$ cat src/rtl/led_frame_source.sv
// ----------------------------------------------------------------------------
// led_frame_source
//
// Double-buffered frame source for the LED matrix scanner. A display bank is
// shown pixel by pixel in step with a scan-slot counter, while a shadow bank
// accepts the next frame over a valid/ready handshake. The shadow frame is
// promoted only at the frame boundary, so the display never tears.
//
// Ports:
//   clk         system clock, rising edge
//   rst         synchronous active-high reset
//   scan_en     slot-advance enable (divider tick)
//   blank       forces data_led low; counter and buffers unaffected
//   wr_valid    new frame offered on wr_data
//   wr_data     frame bits, bit p = pixel p (column p/ROWS, row p%ROWS)
//   wr_ready    shadow bank free to accept a frame
//   slot_idx    current scan slot, 0 (blanking slot) .. NPIX
//   data_led    pixel bit for the current slot
//   frame_sync  high while slot_idx is 0
//   swap_pulse  one-cycle pulse, high in the cycle the new frame starts
// ----------------------------------------------------------------------------
module led_frame_source #(
  parameter  int ROWS = 4,
  parameter  int COLS = 4,
  localparam int NPIX = ROWS * COLS,
  localparam int SW   = $clog2(NPIX + 1)
) (
  input  logic            clk,
  input  logic            rst,
  input  logic            scan_en,
  input  logic            blank,
  input  logic            wr_valid,
  input  logic [NPIX-1:0] wr_data,
  output logic            wr_ready,
  output logic [SW-1:0]   slot_idx,
  output logic            data_led,
  output logic            frame_sync,
  output logic            swap_pulse
);

  logic [NPIX-1:0] disp;
  logic [NPIX-1:0] shad;
  logic            pending;
  logic [SW-1:0]   slot;
  logic            last_slot;
  logic            accept;
  logic            swap;
  logic            pix_bit;

  assign last_slot = (slot == SW'(NPIX));

  // rst gates ready combinationally so a frame offered on the reset cycle is
  // never taken.
  assign wr_ready = ~pending & ~rst;
  assign accept   = wr_valid & wr_ready;

  // Promotion happens on the enabled cycle that wraps the counter, so the new
  // frame begins with the following slot-0 cycle.
  assign swap = scan_en & last_slot & pending;

  always_ff @(posedge clk) begin
    if (rst) begin
      disp       <= '0;
      shad       <= '0;
      pending    <= 1'b0;
      slot       <= '0;
      swap_pulse <= 1'b0;
    end else begin
      if (scan_en) begin
        slot <= last_slot ? '0 : slot + SW'(1);
      end
      // swap needs pending=1 and accept needs pending=0: never both at once.
      if (swap) begin
        disp    <= shad;
        pending <= 1'b0;
      end else if (accept) begin
        shad    <= wr_data;
        pending <= 1'b1;
      end
      swap_pulse <= swap;
    end
  end

  // Slot s (1..NPIX) shows pixel s-1; slot 0 selects nothing and stays dark.
  always_comb begin
    pix_bit = 1'b0;
    for (int p = 0; p < NPIX; p++) begin
      if (slot == SW'(p + 1)) begin
        pix_bit = disp[p];
      end
    end
  end

  assign data_led   = pix_bit & ~blank;
  assign slot_idx   = slot;
  assign frame_sync = (slot == '0);

endmodule

$ cat config.mk
export PLATFORM = asap7
export DESIGN_NAME = led_frame_source
export DESIGN_NICKNAME = d
export VERILOG_FILES = /design/src/rtl/led_frame_source.sv
export SDC_FILE = /design/constraint.sdc
export NUM_CORES = 1
export LEC_CHECK = 0
export BUFFER_PORTS_ARGS = -buffer_cell BUFx3_ASAP7_75t_R
export CAP_MARGIN = 15
export CORE_MARGIN = 1
export CORE_UTILIZATION = 60
export CORNER = TC
export CTS_CLUSTER_DIAMETER = 10
export DETAILED_ROUTE_END_ITERATION = 16
export GPL_ROUTABILITY_DRIVEN = 0
export GPL_TIMING_DRIVEN = 0
export PLACE_DENSITY = 0.82
export SKIP_LAST_GASP = 1
export SLEW_MARGIN = 40
export SYNTH_ARGS = -nofsm -noshare
export SYNTH_HDL_FRONTEND = slang
export SYNTH_SLANG_ARGS = --single-unit
$ cat constraint.sdc
# times in ps, capacitances in fF
create_clock -name clk -period 711 [get_ports clk]
set_clock_uncertainty 5 [all_clocks]
set_input_delay 71.1 -clock clk [delete_from_list [all_inputs] [get_ports clk]]
set_output_delay 71.1 -clock clk [all_outputs]
set_load 10 [all_outputs]
==> results of run 1 <==
cell usage after synthesis:
cell / n
AND2x2: 7
AND3x1: 11
AND4x1: 1
AND4x2: 1
AO21x1: 25
AOI211x1: 1
AOI21x1: 3
BUFx12f: 1
BUFx2: 6
BUFx3: 1
BUFx6f: 4
DFFHQNx1: 39
INVx1: 29
INVx2: 3
NAND2x1: 3
NOR2x1: 3
OA211x2: 3
OA21x2: 2
OA31x2: 1
OAI21x1: 1
OAI22x1: 16
OR2x2: 1
OR3x1: 18
OR4x1: 3
OR5x1: 1
XNOR2x2: 1
power breakdown:
part | leakage [nW] | total [mW] | internal [mW] | switching (mW)
registers | 8.64 | 0.0690 | 0.0672 | 0.00179
clock network | 0.563 | 0.0309 | 0.00973 | 0.0212
logic | 18.2 | 0.0170 | 0.00796 | 0.00897
total | 27.4 | 0.117 | 0.0849 | 0.0320
sequential cells by signal, summed over array words and instances (netlist names):
name	count
shad	16
swap_pulse	1
pending	1
slot_idx	5
disp	16
area by class of cell:
class / count / area (sq um)
buffer: 12 / 1.37
clock buffer: 6 / 0.437
clock inverter: 2 / 0.146
fill: 226 / 10.4
inverter: 32 / 1.44
multi-input combinational: 102 / 10.5
sequential: 39 / 11.4
tap: 46 / 1.34
timing repair buffer: 29 / 2.54
cell usage in the layout (no fill, tap or decap), types with 4 or more instances in the layout:
cell type / Yosys / final
INVx1: 29 / 29
AO21x1: 25 / 25
BUFx2: 6 / 12
AND3x1: 11 / 11
AND2x2: 7 / 7
DFFHQNx1: 39 / 39
OAI22x1: 16 / 16
OR3x1: 18 / 18
BUFx3: 1 / 30
BUFx6f: 4 / 4
worst max-delay path, stage by stage (launching register included):
cell	delay, ps
DFFHQNx1	63
BUFx2	39
NAND2x1	12
OA211x2	37
OA211x2	35
OR4x1	37
OA211x2	32
BUFx3	30
cells by family (layout without fill, tap and decap cells):
group	after synthesis	count (layout)	share of synthesized area
AO/OA/AOI/OAI	52	52	0.240
XOR/XNOR	1	1	0.00650
buffers and inverters	44	81	0.114
flip-flops	39	39	0.461
AND/OR/NAND/NOR	49	49	0.178
metrics by stage:
step	total power, mW	hold WS (ps)	utilization	cell area [sq um]	cells
final	0.117	25.8	0.737	29.1	268
after global routing	0.119	22.5	0.737	29.1	268
after CTS	0.117	25.5	0.737	29.1	268
after detailed placement	0.0888	46.1	0.722	28.6	260
after global placement	0.0885	45.8	0.722	28.6	260
after floorplan	0.0838	44.6	-	24.7	185
per-layer routing:
metal,track usage,wire (um),vias up
M1,-,-,697
M2,0.174,162,922
M4,0.0324,42,17
M5,0.0284,15,0
M6,0,0,0
M3,0.172,218,99
M7,0,0,-
worst min path at each step:
stage / endpoint / slack (ps) / cells past startpoint
3_5_place_dp: disp[12] / 46 / 1
3_3_place_gp: disp[15] / 46 / 1
4_1_cts: shad[9] / 26 / 2
6_report: shad[9] / 26 / 2
5_1_grt: shad[10] / 22 / 2
2_1_floorplan: disp[10] / 45 / 1
==> out/qor.csv, run 1 <==
stage,metric,value,unit
outcome,outcome,finished clean,
drt,wl,438,um
sta,finalSetupViolations,0,
layout,final_nets,242,
yosys,netlist_instances,185,
clocking,post_cts_resized,0,
yosys,synthTopCellsByArea,"DFFHQNx1 (46%), OAI22x1 (9.5%), AO21x1 (8.9%), OR3x1 (6.4%), INVx1 (5.1%)",
worst_setup_path,crit_path_start,slot_idx[0],
sta,hold_viol_final,0,
placed_design,dp_hpwl,334,um
drt,drtPass1Iterations,3,
worst_setup_path,r2r_cells,6,
sta,tns,0,ps
sta,worst_pin_slew,62.9,ps
worst_setup_path,cp_max_fo,10,
worst_setup_path,r2r_slack,435,ps
clocking,postCtsSetupBuffers,0,
drt,drtIter0Drc,31,
clocking,clkTransAtPathRegs,37,ps
power_and_ir_drop,leakage,27.4,nW
clocking,cts_tree,built,
power_and_ir_drop,ir_drop,1290,uV
floorplanning,num_io_pins,30,
yosys,yosysTopAreaCell,DFFHQNx1,
drt,wl_per_cell,1.63,um
sta,rsz0062_at_grt,false,
worst_setup_path,required,635,ps
yosys,synth_top_area_share,0.461,
clocking,cts_hold_buf,0,
layout,antenna_cells,0,
grt,grt_pass1_wl,739,um
yosys,synth_cell_types,26,
sta,clock.fmax,2410,MHz
floorplanning,die_w,8.41,um
hold_path,hp-start,wr_data[9],
clocking,clockBufferDepth,2,
yosys,syn_avg_cell_area,0.133,sq um
clocking,cts_max_level,2,
worst_setup_path,end_kind,output pin,
yosys,ys.warnings.count,1,
worst_setup_path,critPathKind,reg2out,
clocking,clockRootBuffer,BUFx2,
worst_setup_path,crit_end,data_led,
sta,drv_slew,0,
worst_setup_path,reg2reg_to,disp[13],
drt,viasPerCell,6.47,
power_and_ir_drop,p_per_area,4010,nW/um^2
worst_setup_path,start_kind,flip-flop,
flow_run,maxCapViolations,0,
sta,fin_crit_sh,0.585,
floorplanning,die_area,70.8,sq um
hold_path,hold_class,in2reg,
layout,syn_to_final_growth,18.1,%
drt,dr_total_vias,1735,
yosys,synth_fp_nets,206,
sta,layout_setup_ws,295,ps
clocking,cts.sink_count,39,
yosys,synth_area,24.7,sq um
grt,grt_overflow_total,0,
floorplanning,die_h,8.41,um
placed_design,dp_slack,360,ps
drt,drc,0,
worst_setup_path,arrival,340,ps
floorplanning,core-area,39.6,sq um
sta,relSlewSlack,0.803,
layout,drive_above_1_share,0.306,
placed_design,port_buffers,29,
floorplanning,start_util,0.624,
clocking,clock_latency,53,ps
drt,antenna_left,0,
grt,track_usage,0.0835,
worst_setup_path,worstReg2RegStart,slot_idx[3],
grt,grt_pass1_vias,1708,
grt,grt_max_degree,13,
sta,fin_crit,416,ps
yosys,ys_ff_latch,39,
floorplanning,rows,23,
yosys,yosysSeqAreaShare,0.461,
clocking,cts-buffers-inserted,5,
(Power assumes the default switching activity.)
==> run 2, diff against run 1 <==
--- a/config.mk
+++ b/config.mk
@@ -8,13 +8,13 @@
 export BUFFER_PORTS_ARGS = -buffer_cell BUFx3_ASAP7_75t_R
 export CAP_MARGIN = 15
 export CORE_MARGIN = 1
-export CORE_UTILIZATION = 60
+export CORE_UTILIZATION = 51
 export CORNER = TC
 export CTS_CLUSTER_DIAMETER = 10
 export DETAILED_ROUTE_END_ITERATION = 16
 export GPL_ROUTABILITY_DRIVEN = 0
 export GPL_TIMING_DRIVEN = 0
-export PLACE_DENSITY = 0.82
+export PLACE_DENSITY = 0.74
 export SKIP_LAST_GASP = 1
 export SLEW_MARGIN = 40
 export SYNTH_ARGS = -nofsm -noshare
==> constraint.sdc (replaced) <==
# times in ps, capacitances in fF
create_clock -name clk -period 340 [get_ports clk]
set_clock_uncertainty 5 [all_clocks]
set_input_delay 34 -clock clk [delete_from_list [all_inputs] [get_ports clk]]
set_output_delay 34 -clock clk [all_outputs]
set_load 10 [all_outputs]
==> out/qor.csv, run 2 (synthesis gave the netlist of run 1 again) <==
stage,metric,value,unit,change
sta,hold_viol_final,0,,unchanged
drt,drc,0,,unchanged
clocking,cts.sink_count,39,,unchanged
layout,antenna_cells,0,,unchanged
floorplanning,core-area,46.7,sq um,+18%
drt,wl_m3,210,um,-3.7%
worst_setup_path,critPathKind,reg2out,,
worst_setup_path,start_kind,flip-flop,,
drt,drtIter0Drc,24,,-23%
placed_design,dp.cells,264,,+1.5%
power_and_ir_drop,combinationalPowerShare,0.156,,+0.011
worst_setup_path,reg2reg_to,disp[12],,
drt,wl,440,um,+0.46%
layout,finalInstanceArea,31.1,sq um,+6.7%
grt,grt_pass1_vias,1766,,+3.4%
sta,finalSetupViolations,1,,+1
worst_setup_path,arrival,317,ps,-22 ps
layout,fin_cells,291,,+8.6%
grt,grt_pass1_wl,747,um,+1.1%
placed_design,dp_hpwl,329,um,-1.6%
grt,grt_max_degree,12,,-1
layout,final_common_cell,DFFHQNx1,,
flow_run,maxCapViolations,0,,unchanged
hold_path,hold_class,in2reg,,
floorplanning,die_h,8.96,um,+6.5%
clocking,clockRootBuffer,BUFx2,,
power_and_ir_drop,sw_frac_of_total,0.253,,-0.0206
clocking,cts_tree,built,,
sta,drv_slew,0,,unchanged
drt,wl_m4,46,um,+9.5%
worst_setup_path,required,301,ps,-334 ps
drt,top_layer_used,M5,,
power_and_ir_drop,ir_drop,1920,uV,+49%
placed_design,place_area,28.7,sq um,+0.41%
worst_setup_path,cp_max_fo,9,,-1
drt,viasPerCell,6.11,,-5.7%
placed_design,port_buffers,29,,unchanged
worst_setup_path,r2r_cells,8,,+2
clocking,clkTransAtPathRegs,34,ps,-3 ps
outcome,violations,negative setup slack,,
layout,nFillCells,260,,+15%
power_and_ir_drop,power_switching,0.0656,mW,+110%
clocking,clock_latency,52,ps,about the same
outcome,outcome,finished with violations,,
clocking,clockBufferDepth,2,,unchanged
layout,syn_to_final_growth,25.9,%,
sta,rsz0062_at_grt,true,,
sta,tns,-16.2,ps,-16.2 ps
power_and_ir_drop,p_per_area,8350,nW/um^2,+110%
hold_path,holdPathStages,3,,+1
power_and_ir_drop,p_int,0.194,mW,+130%
drt,antenna_left,0,,unchanged
sta,fin_crit,356,ps,
sta,relSlewSlack,0.823,,+0.0193
drt,drtPass1Iterations,3,,unchanged
sta,worst_pin_slew,56.7,ps,-6.16 ps
floorplanning,num_io_pins,30,,unchanged
layout,final_util,0.666,,-0.0703
layout,final_cell_mix,"DFFHQNx1 (39), BUFx3 (31), INVx1 (27), BUFx2 (27), AO21x1 (25)",,
sta,fin_crit_sh,1.05,,
floorplanning,die_w,8.96,um,+6.5%
sta,clock.fmax,2810,MHz,
floorplanning,rows,25,,+8.7%
grt,grt_overflow_total,0,,unchanged
floorplanning,die_area,80.2,sq um,+13%
grt,track_usage,0.0745,,-0.00900
sta,layout_setup_ws,-16.2,ps,-312 ps
clocking,cts_max_level,2,,unchanged
layout,drive_above_1_share,0.369,,+0.0630
worst_setup_path,end_kind,output pin,,
power_and_ir_drop,p_clk_frac,0.287,,+0.022
power_and_ir_drop,leakage,29.9,nW,+9.0%
worst_setup_path,r2r_slack,53,ps,-382 ps
hold_path,hold_end,slot_idx[1],,
hold_path,hp-start,scan_en,,
floorplanning,start_util,0.529,,-0.0947
drt,dr_total_vias,1777,,+2.4%
power_and_ir_drop,pwr-share-seq,0.557,,-0.033
worst_setup_path,worstReg2RegStart,slot_idx[1],,
drt,wl_per_cell,1.51,um,-7.5%
drt,drt-m2-wl,168,um,+3.7%
clocking,cts-buffers-inserted,5,,unchanged
layout,final_nets,262,,+8.3%
run 2: changes by cell type in the layout (fill, tap and decap cells not counted):
cell,delta
BUFx3,+1
BUFx4f,+1
INVx2,+2
INVx1,-2
BUFx10,+1
BUFx6f,+3
INVx3,-2
BUFx2,+15
run 2: power by group through the flow:
stage,logic (mW),registers [mW],clock network [mW]
3_3_place_gp,0.0348,0.150,0
2_1_floorplan,0.0253,0.150,0
4_1_cts,0.0406,0.144,0.0747
6_report,0.0406,0.145,0.0745
5_1_grt,0.0422,0.145,0.0783
3_5_place_dp,0.0352,0.150,0
run 2: area by class of cell:
cell class              count  area [sq um]  share of cell area
multi-input cells         102          10.5               0.338
plain buffers              12          1.44              0.0464
flip-flops and latches     39          11.4               0.366
inverters                  32          1.47              0.0474
well taps                  50          1.46              0.0469
repair buffers             49          4.16               0.134
clock buffers               7         0.685              0.0220
run 2: through the flow:
stage	setup slack, ps	total power, mW	hold WS, ps
global placement	28.9	0.185	45.8
detailed placement	27.4	0.186	46.3
global route	-23.8	0.265	2.92
CTS	-13.8	0.260	2.85
finish	-16.2	0.260	3.72
floorplan	16.2	0.175	33.8
run 2: critical path: stages, from the launching register on:
cell	delay, ps
DFFHQNx1	64
BUFx6f	25
NAND2x1	9
OA211x2	36
OA211x2	34
OR4x1	37
OA211x2	33
BUFx6f	24
run 2: timing repair:
item / CTS / global route
resized for setup: 6 / 0
setup buffers: 3 / 0
setup endpoints to repair: 1 / 1
hold buffers: 17 / 0
cloned: 0 / 0
hold endpoints to repair: 17 / 0
run 2: how the worst max path moves through the flow:
stage | slack [ps] | start | to | depth (start not counted)
2_1_floorplan | 16 | slot_idx[4] | data_led | 5
3_3_place_gp | 29 | slot_idx[0] | data_led | 7
3_5_place_dp | 27 | slot_idx[0] | data_led | 7
4_1_cts | -14 | slot_idx[0] | data_led | 7
5_1_grt | -24 | slot_idx[0] | data_led | 7
6_report | -16 | slot_idx[0] | data_led | 7
run 2: routing by layer:
layer  vias up  global-route usage
M1         736                   -
M2         913               0.158
M3         108               0.148
M4          20              0.0320
M5           0              0.0253
M6           0                   0
M7           -                   0
==> run 3, diff against run 2 <==
--- a/config.mk
+++ b/config.mk
@@ -15,6 +15,7 @@
 export GPL_ROUTABILITY_DRIVEN = 0
 export GPL_TIMING_DRIVEN = 0
 export PLACE_DENSITY = 0.74
+export SETUP_SLACK_MARGIN = 30.0
 export SKIP_LAST_GASP = 1
 export SLEW_MARGIN = 40
 export SYNTH_ARGS = -nofsm -noshare
==> out/qor.csv, run 3 (synthesis gave the netlist of run 1 again) <==
stage,metric,value,unit,change
layout,final_cell_mix,"DFFHQNx1 (39), BUFx3 (35), BUFx2 (31)",,
sta,relSlewSlack,0.823,,about the same
placed_design,place_area,28.7,sq um,about the same
worst_setup_path,required,301,ps,about the same
sta,layout_setup_ws,-20.8,ps,-4.57 ps
grt,grt_overflow_total,0,,unchanged
power_and_ir_drop,total_power,0.281,mW,+8.2%
drt,antenna_left,0,,unchanged
drt,viasPerCell,6.02,,-1.4%
power_and_ir_drop,p_per_area,8820,nW/um^2,+5.7%
worst_setup_path,critPathBufInv,2,,unchanged
grt,grt_pass1_vias,1798,,+1.8%
worst_setup_path,r2r_slack,55,ps,about the same
power_and_ir_drop,pwr-share-seq,0.514,,-0.043
floorplanning,die_h,8.96,um,unchanged
clocking,clockRootBuffer,BUFx2,,
power_and_ir_drop,ir_drop,2280,uV,+19%
hold_path,hold_class,in2reg,,
clocking,cts_max_level,2,,unchanged
drt,dr_total_vias,1801,,+1.4%
clocking,cts-buffers-inserted,5,,unchanged
worst_setup_path,path_delay_family,simple AND/OR/NAND/NOR gates,,
grt,grt_max_degree,14,,+2
worst_setup_path,path_cells,"INVx2, OR3x1, OR4x1, OA31x2, OA211x2, BUFx6f",,
drt,wl_per_cell,1.53,um,+1.3%
clocking,cts_tree,built,,
floorplanning,die_area,80.2,sq um,unchanged
power_and_ir_drop,sw_frac_of_total,0.257,,+0.00375
outcome,violations,negative setup slack,,
clocking,clock_latency,55,ps,+3 ps
floorplanning,die_w,8.96,um,unchanged
floorplanning,core-area,46.7,sq um,unchanged
drt,wl,458,um,+4.1%
sta,clock.fmax,2770,MHz,-1.3%
grt,track_usage,0.0769,,+0.00235
layout,nFillCells,241,,-7.3%
layout,antenna_cells,0,,unchanged
worst_setup_path,start_kind,flip-flop,,
clocking,clkTransAtPathRegs,39,ps,+5 ps
drt,drtPass1Iterations,2,,-1
layout,drive_above_1_share,0.390,,+0.0203
outcome,outcome,finished with violations,,
worst_setup_path,critical-path-slowest-cell,DFFHQNx1,,
clocking,cts.sink_count,39,,unchanged
floorplanning,num_io_pins,30,,unchanged
layout,final_common_cell,DFFHQNx1,,
floorplanning,start_util,0.529,,unchanged
drt,drtIter0Drc,17,,-29%
power_and_ir_drop,combinationalPowerShare,0.151,,-0.005
power_and_ir_drop,p_clk_frac,0.336,,+0.049
worst_setup_path,cp_max_fo,7,,-2
placed_design,port_buffers,29,,unchanged
sta,worst_pin_slew,56.6,ps,-0.180 ps
drt,drc,0,,unchanged
flow_run,maxCapViolations,0,,unchanged
sta,fin_crit,361,ps,+4.57 ps
sta,finalSetupViolations,1,,unchanged
sta,rsz0062_at_grt,true,,
layout,finalInstanceArea,31.8,sq um,+2.4%
worst_setup_path,end_kind,output pin,,
layout,syn_to_final_growth,29.0,%,
worst_setup_path,slowest_delay,75,ps,+11 ps
layout,final_nets,269,,+2.7%
placed_design,dp_hpwl,330,um,+0.36%
power_and_ir_drop,leakage,30.9,nW,+3.3%
worst_setup_path,arrival,322,ps,+5 ps
clocking,clockBufferDepth,2,,unchanged
sta,tns,-20.8,ps,-4.57 ps
power_and_ir_drop,power_switching,0.0721,mW,+9.8%
grt,grt_pass1_wl,770,um,+3.1%
sta,hold_viol_final,0,,unchanged
worst_setup_path,critPathKind,reg2out,,
floorplanning,rows,25,,unchanged
sta,drv_slew,0,,unchanged
sta,fin_crit_sh,1.06,,+0.0134
power_and_ir_drop,p_int,0.209,mW,+7.7%
[run 3: cell count changes in the layout (fill, tap and decap cells not counted)]
cell	delta
BUFx10	-1
BUFx24	+1
BUFx3	+4
BUFx4f	-1
BUFx6f	-1
BUFx2	+4
INVx3	+2
[run 3: final cells by class]
| class | instances | area [sq um] | area share |
|---|---|---|---|
| inverter | 32 | 1.47 | 0.0462 |
| buffer | 12 | 1.44 | 0.0453 |
| tap | 50 | 1.46 | 0.0458 |
| sequential | 39 | 11.4 | 0.357 |
| multi-input combinational | 102 | 10.5 | 0.330 |
| clock buffer | 6 | 0.802 | 0.0252 |
| timing repair buffer | 56 | 4.65 | 0.146 |
| clock inverter | 2 | 0.146 | 0.00458 |
[run 3: worst min-delay path, cell delays in order]
cell and delay (ps):
BUFx3 14, INVx1 16, AND3x1 20
[run 3: routing by layer]
layer  GRT usage  routed length (um)  vias to the layer above
M7             0                   0                        -
M5        0.0253                  15                        0
M2         0.161                 174                      946
M3         0.153                 224                       85
M1             -                   -                      751
M4        0.0346                  44                       19
M6             0                   0                        0
[run 3: worst paths after layout]
path | from | endpoint | cells after the start
max | slot_idx[4] | data_led | 6
min | rst | slot_idx[1] | 3
max reg2reg | slot_idx[1] | disp[12] | 8
min reg2reg | shad[7] | disp[7] | 1
[run 3: metrics by stage]
stage	hold WS, ps	cells	util	setup slack, ps
after floorplan	33.8	185	-	34.8
after global placement	45.8	264	0.615	29.1
after detailed placement	45.8	264	0.615	28.1
after CTS	2.15	294	0.674	-18.0
after global routing	0.358	299	0.683	-30.4
final	3.27	299	0.683	-20.8
[run 3: power groups by stage]
stage	Clock (mW)	Combinational [mW]	Sequential [mW]
6_report	0.0943	0.0424	0.144
5_1_grt	0.0988	0.0439	0.145
4_1_cts	0.0944	0.0409	0.144
3_5_place_dp	0	0.0352	0.150
3_3_place_gp	0	0.0347	0.150
2_1_floorplan	0	0.0253	0.150
[run 3: what timing repair did]
action | 4_1_cts | 5_1_grt
setup buffers | 4 | 2
setup endpoints to repair | 1 | 1
hold buffers | 18 | 3
pin swaps | 0 | 4
resized for setup | 5 | 0
hold endpoints to repair | 18 | 3
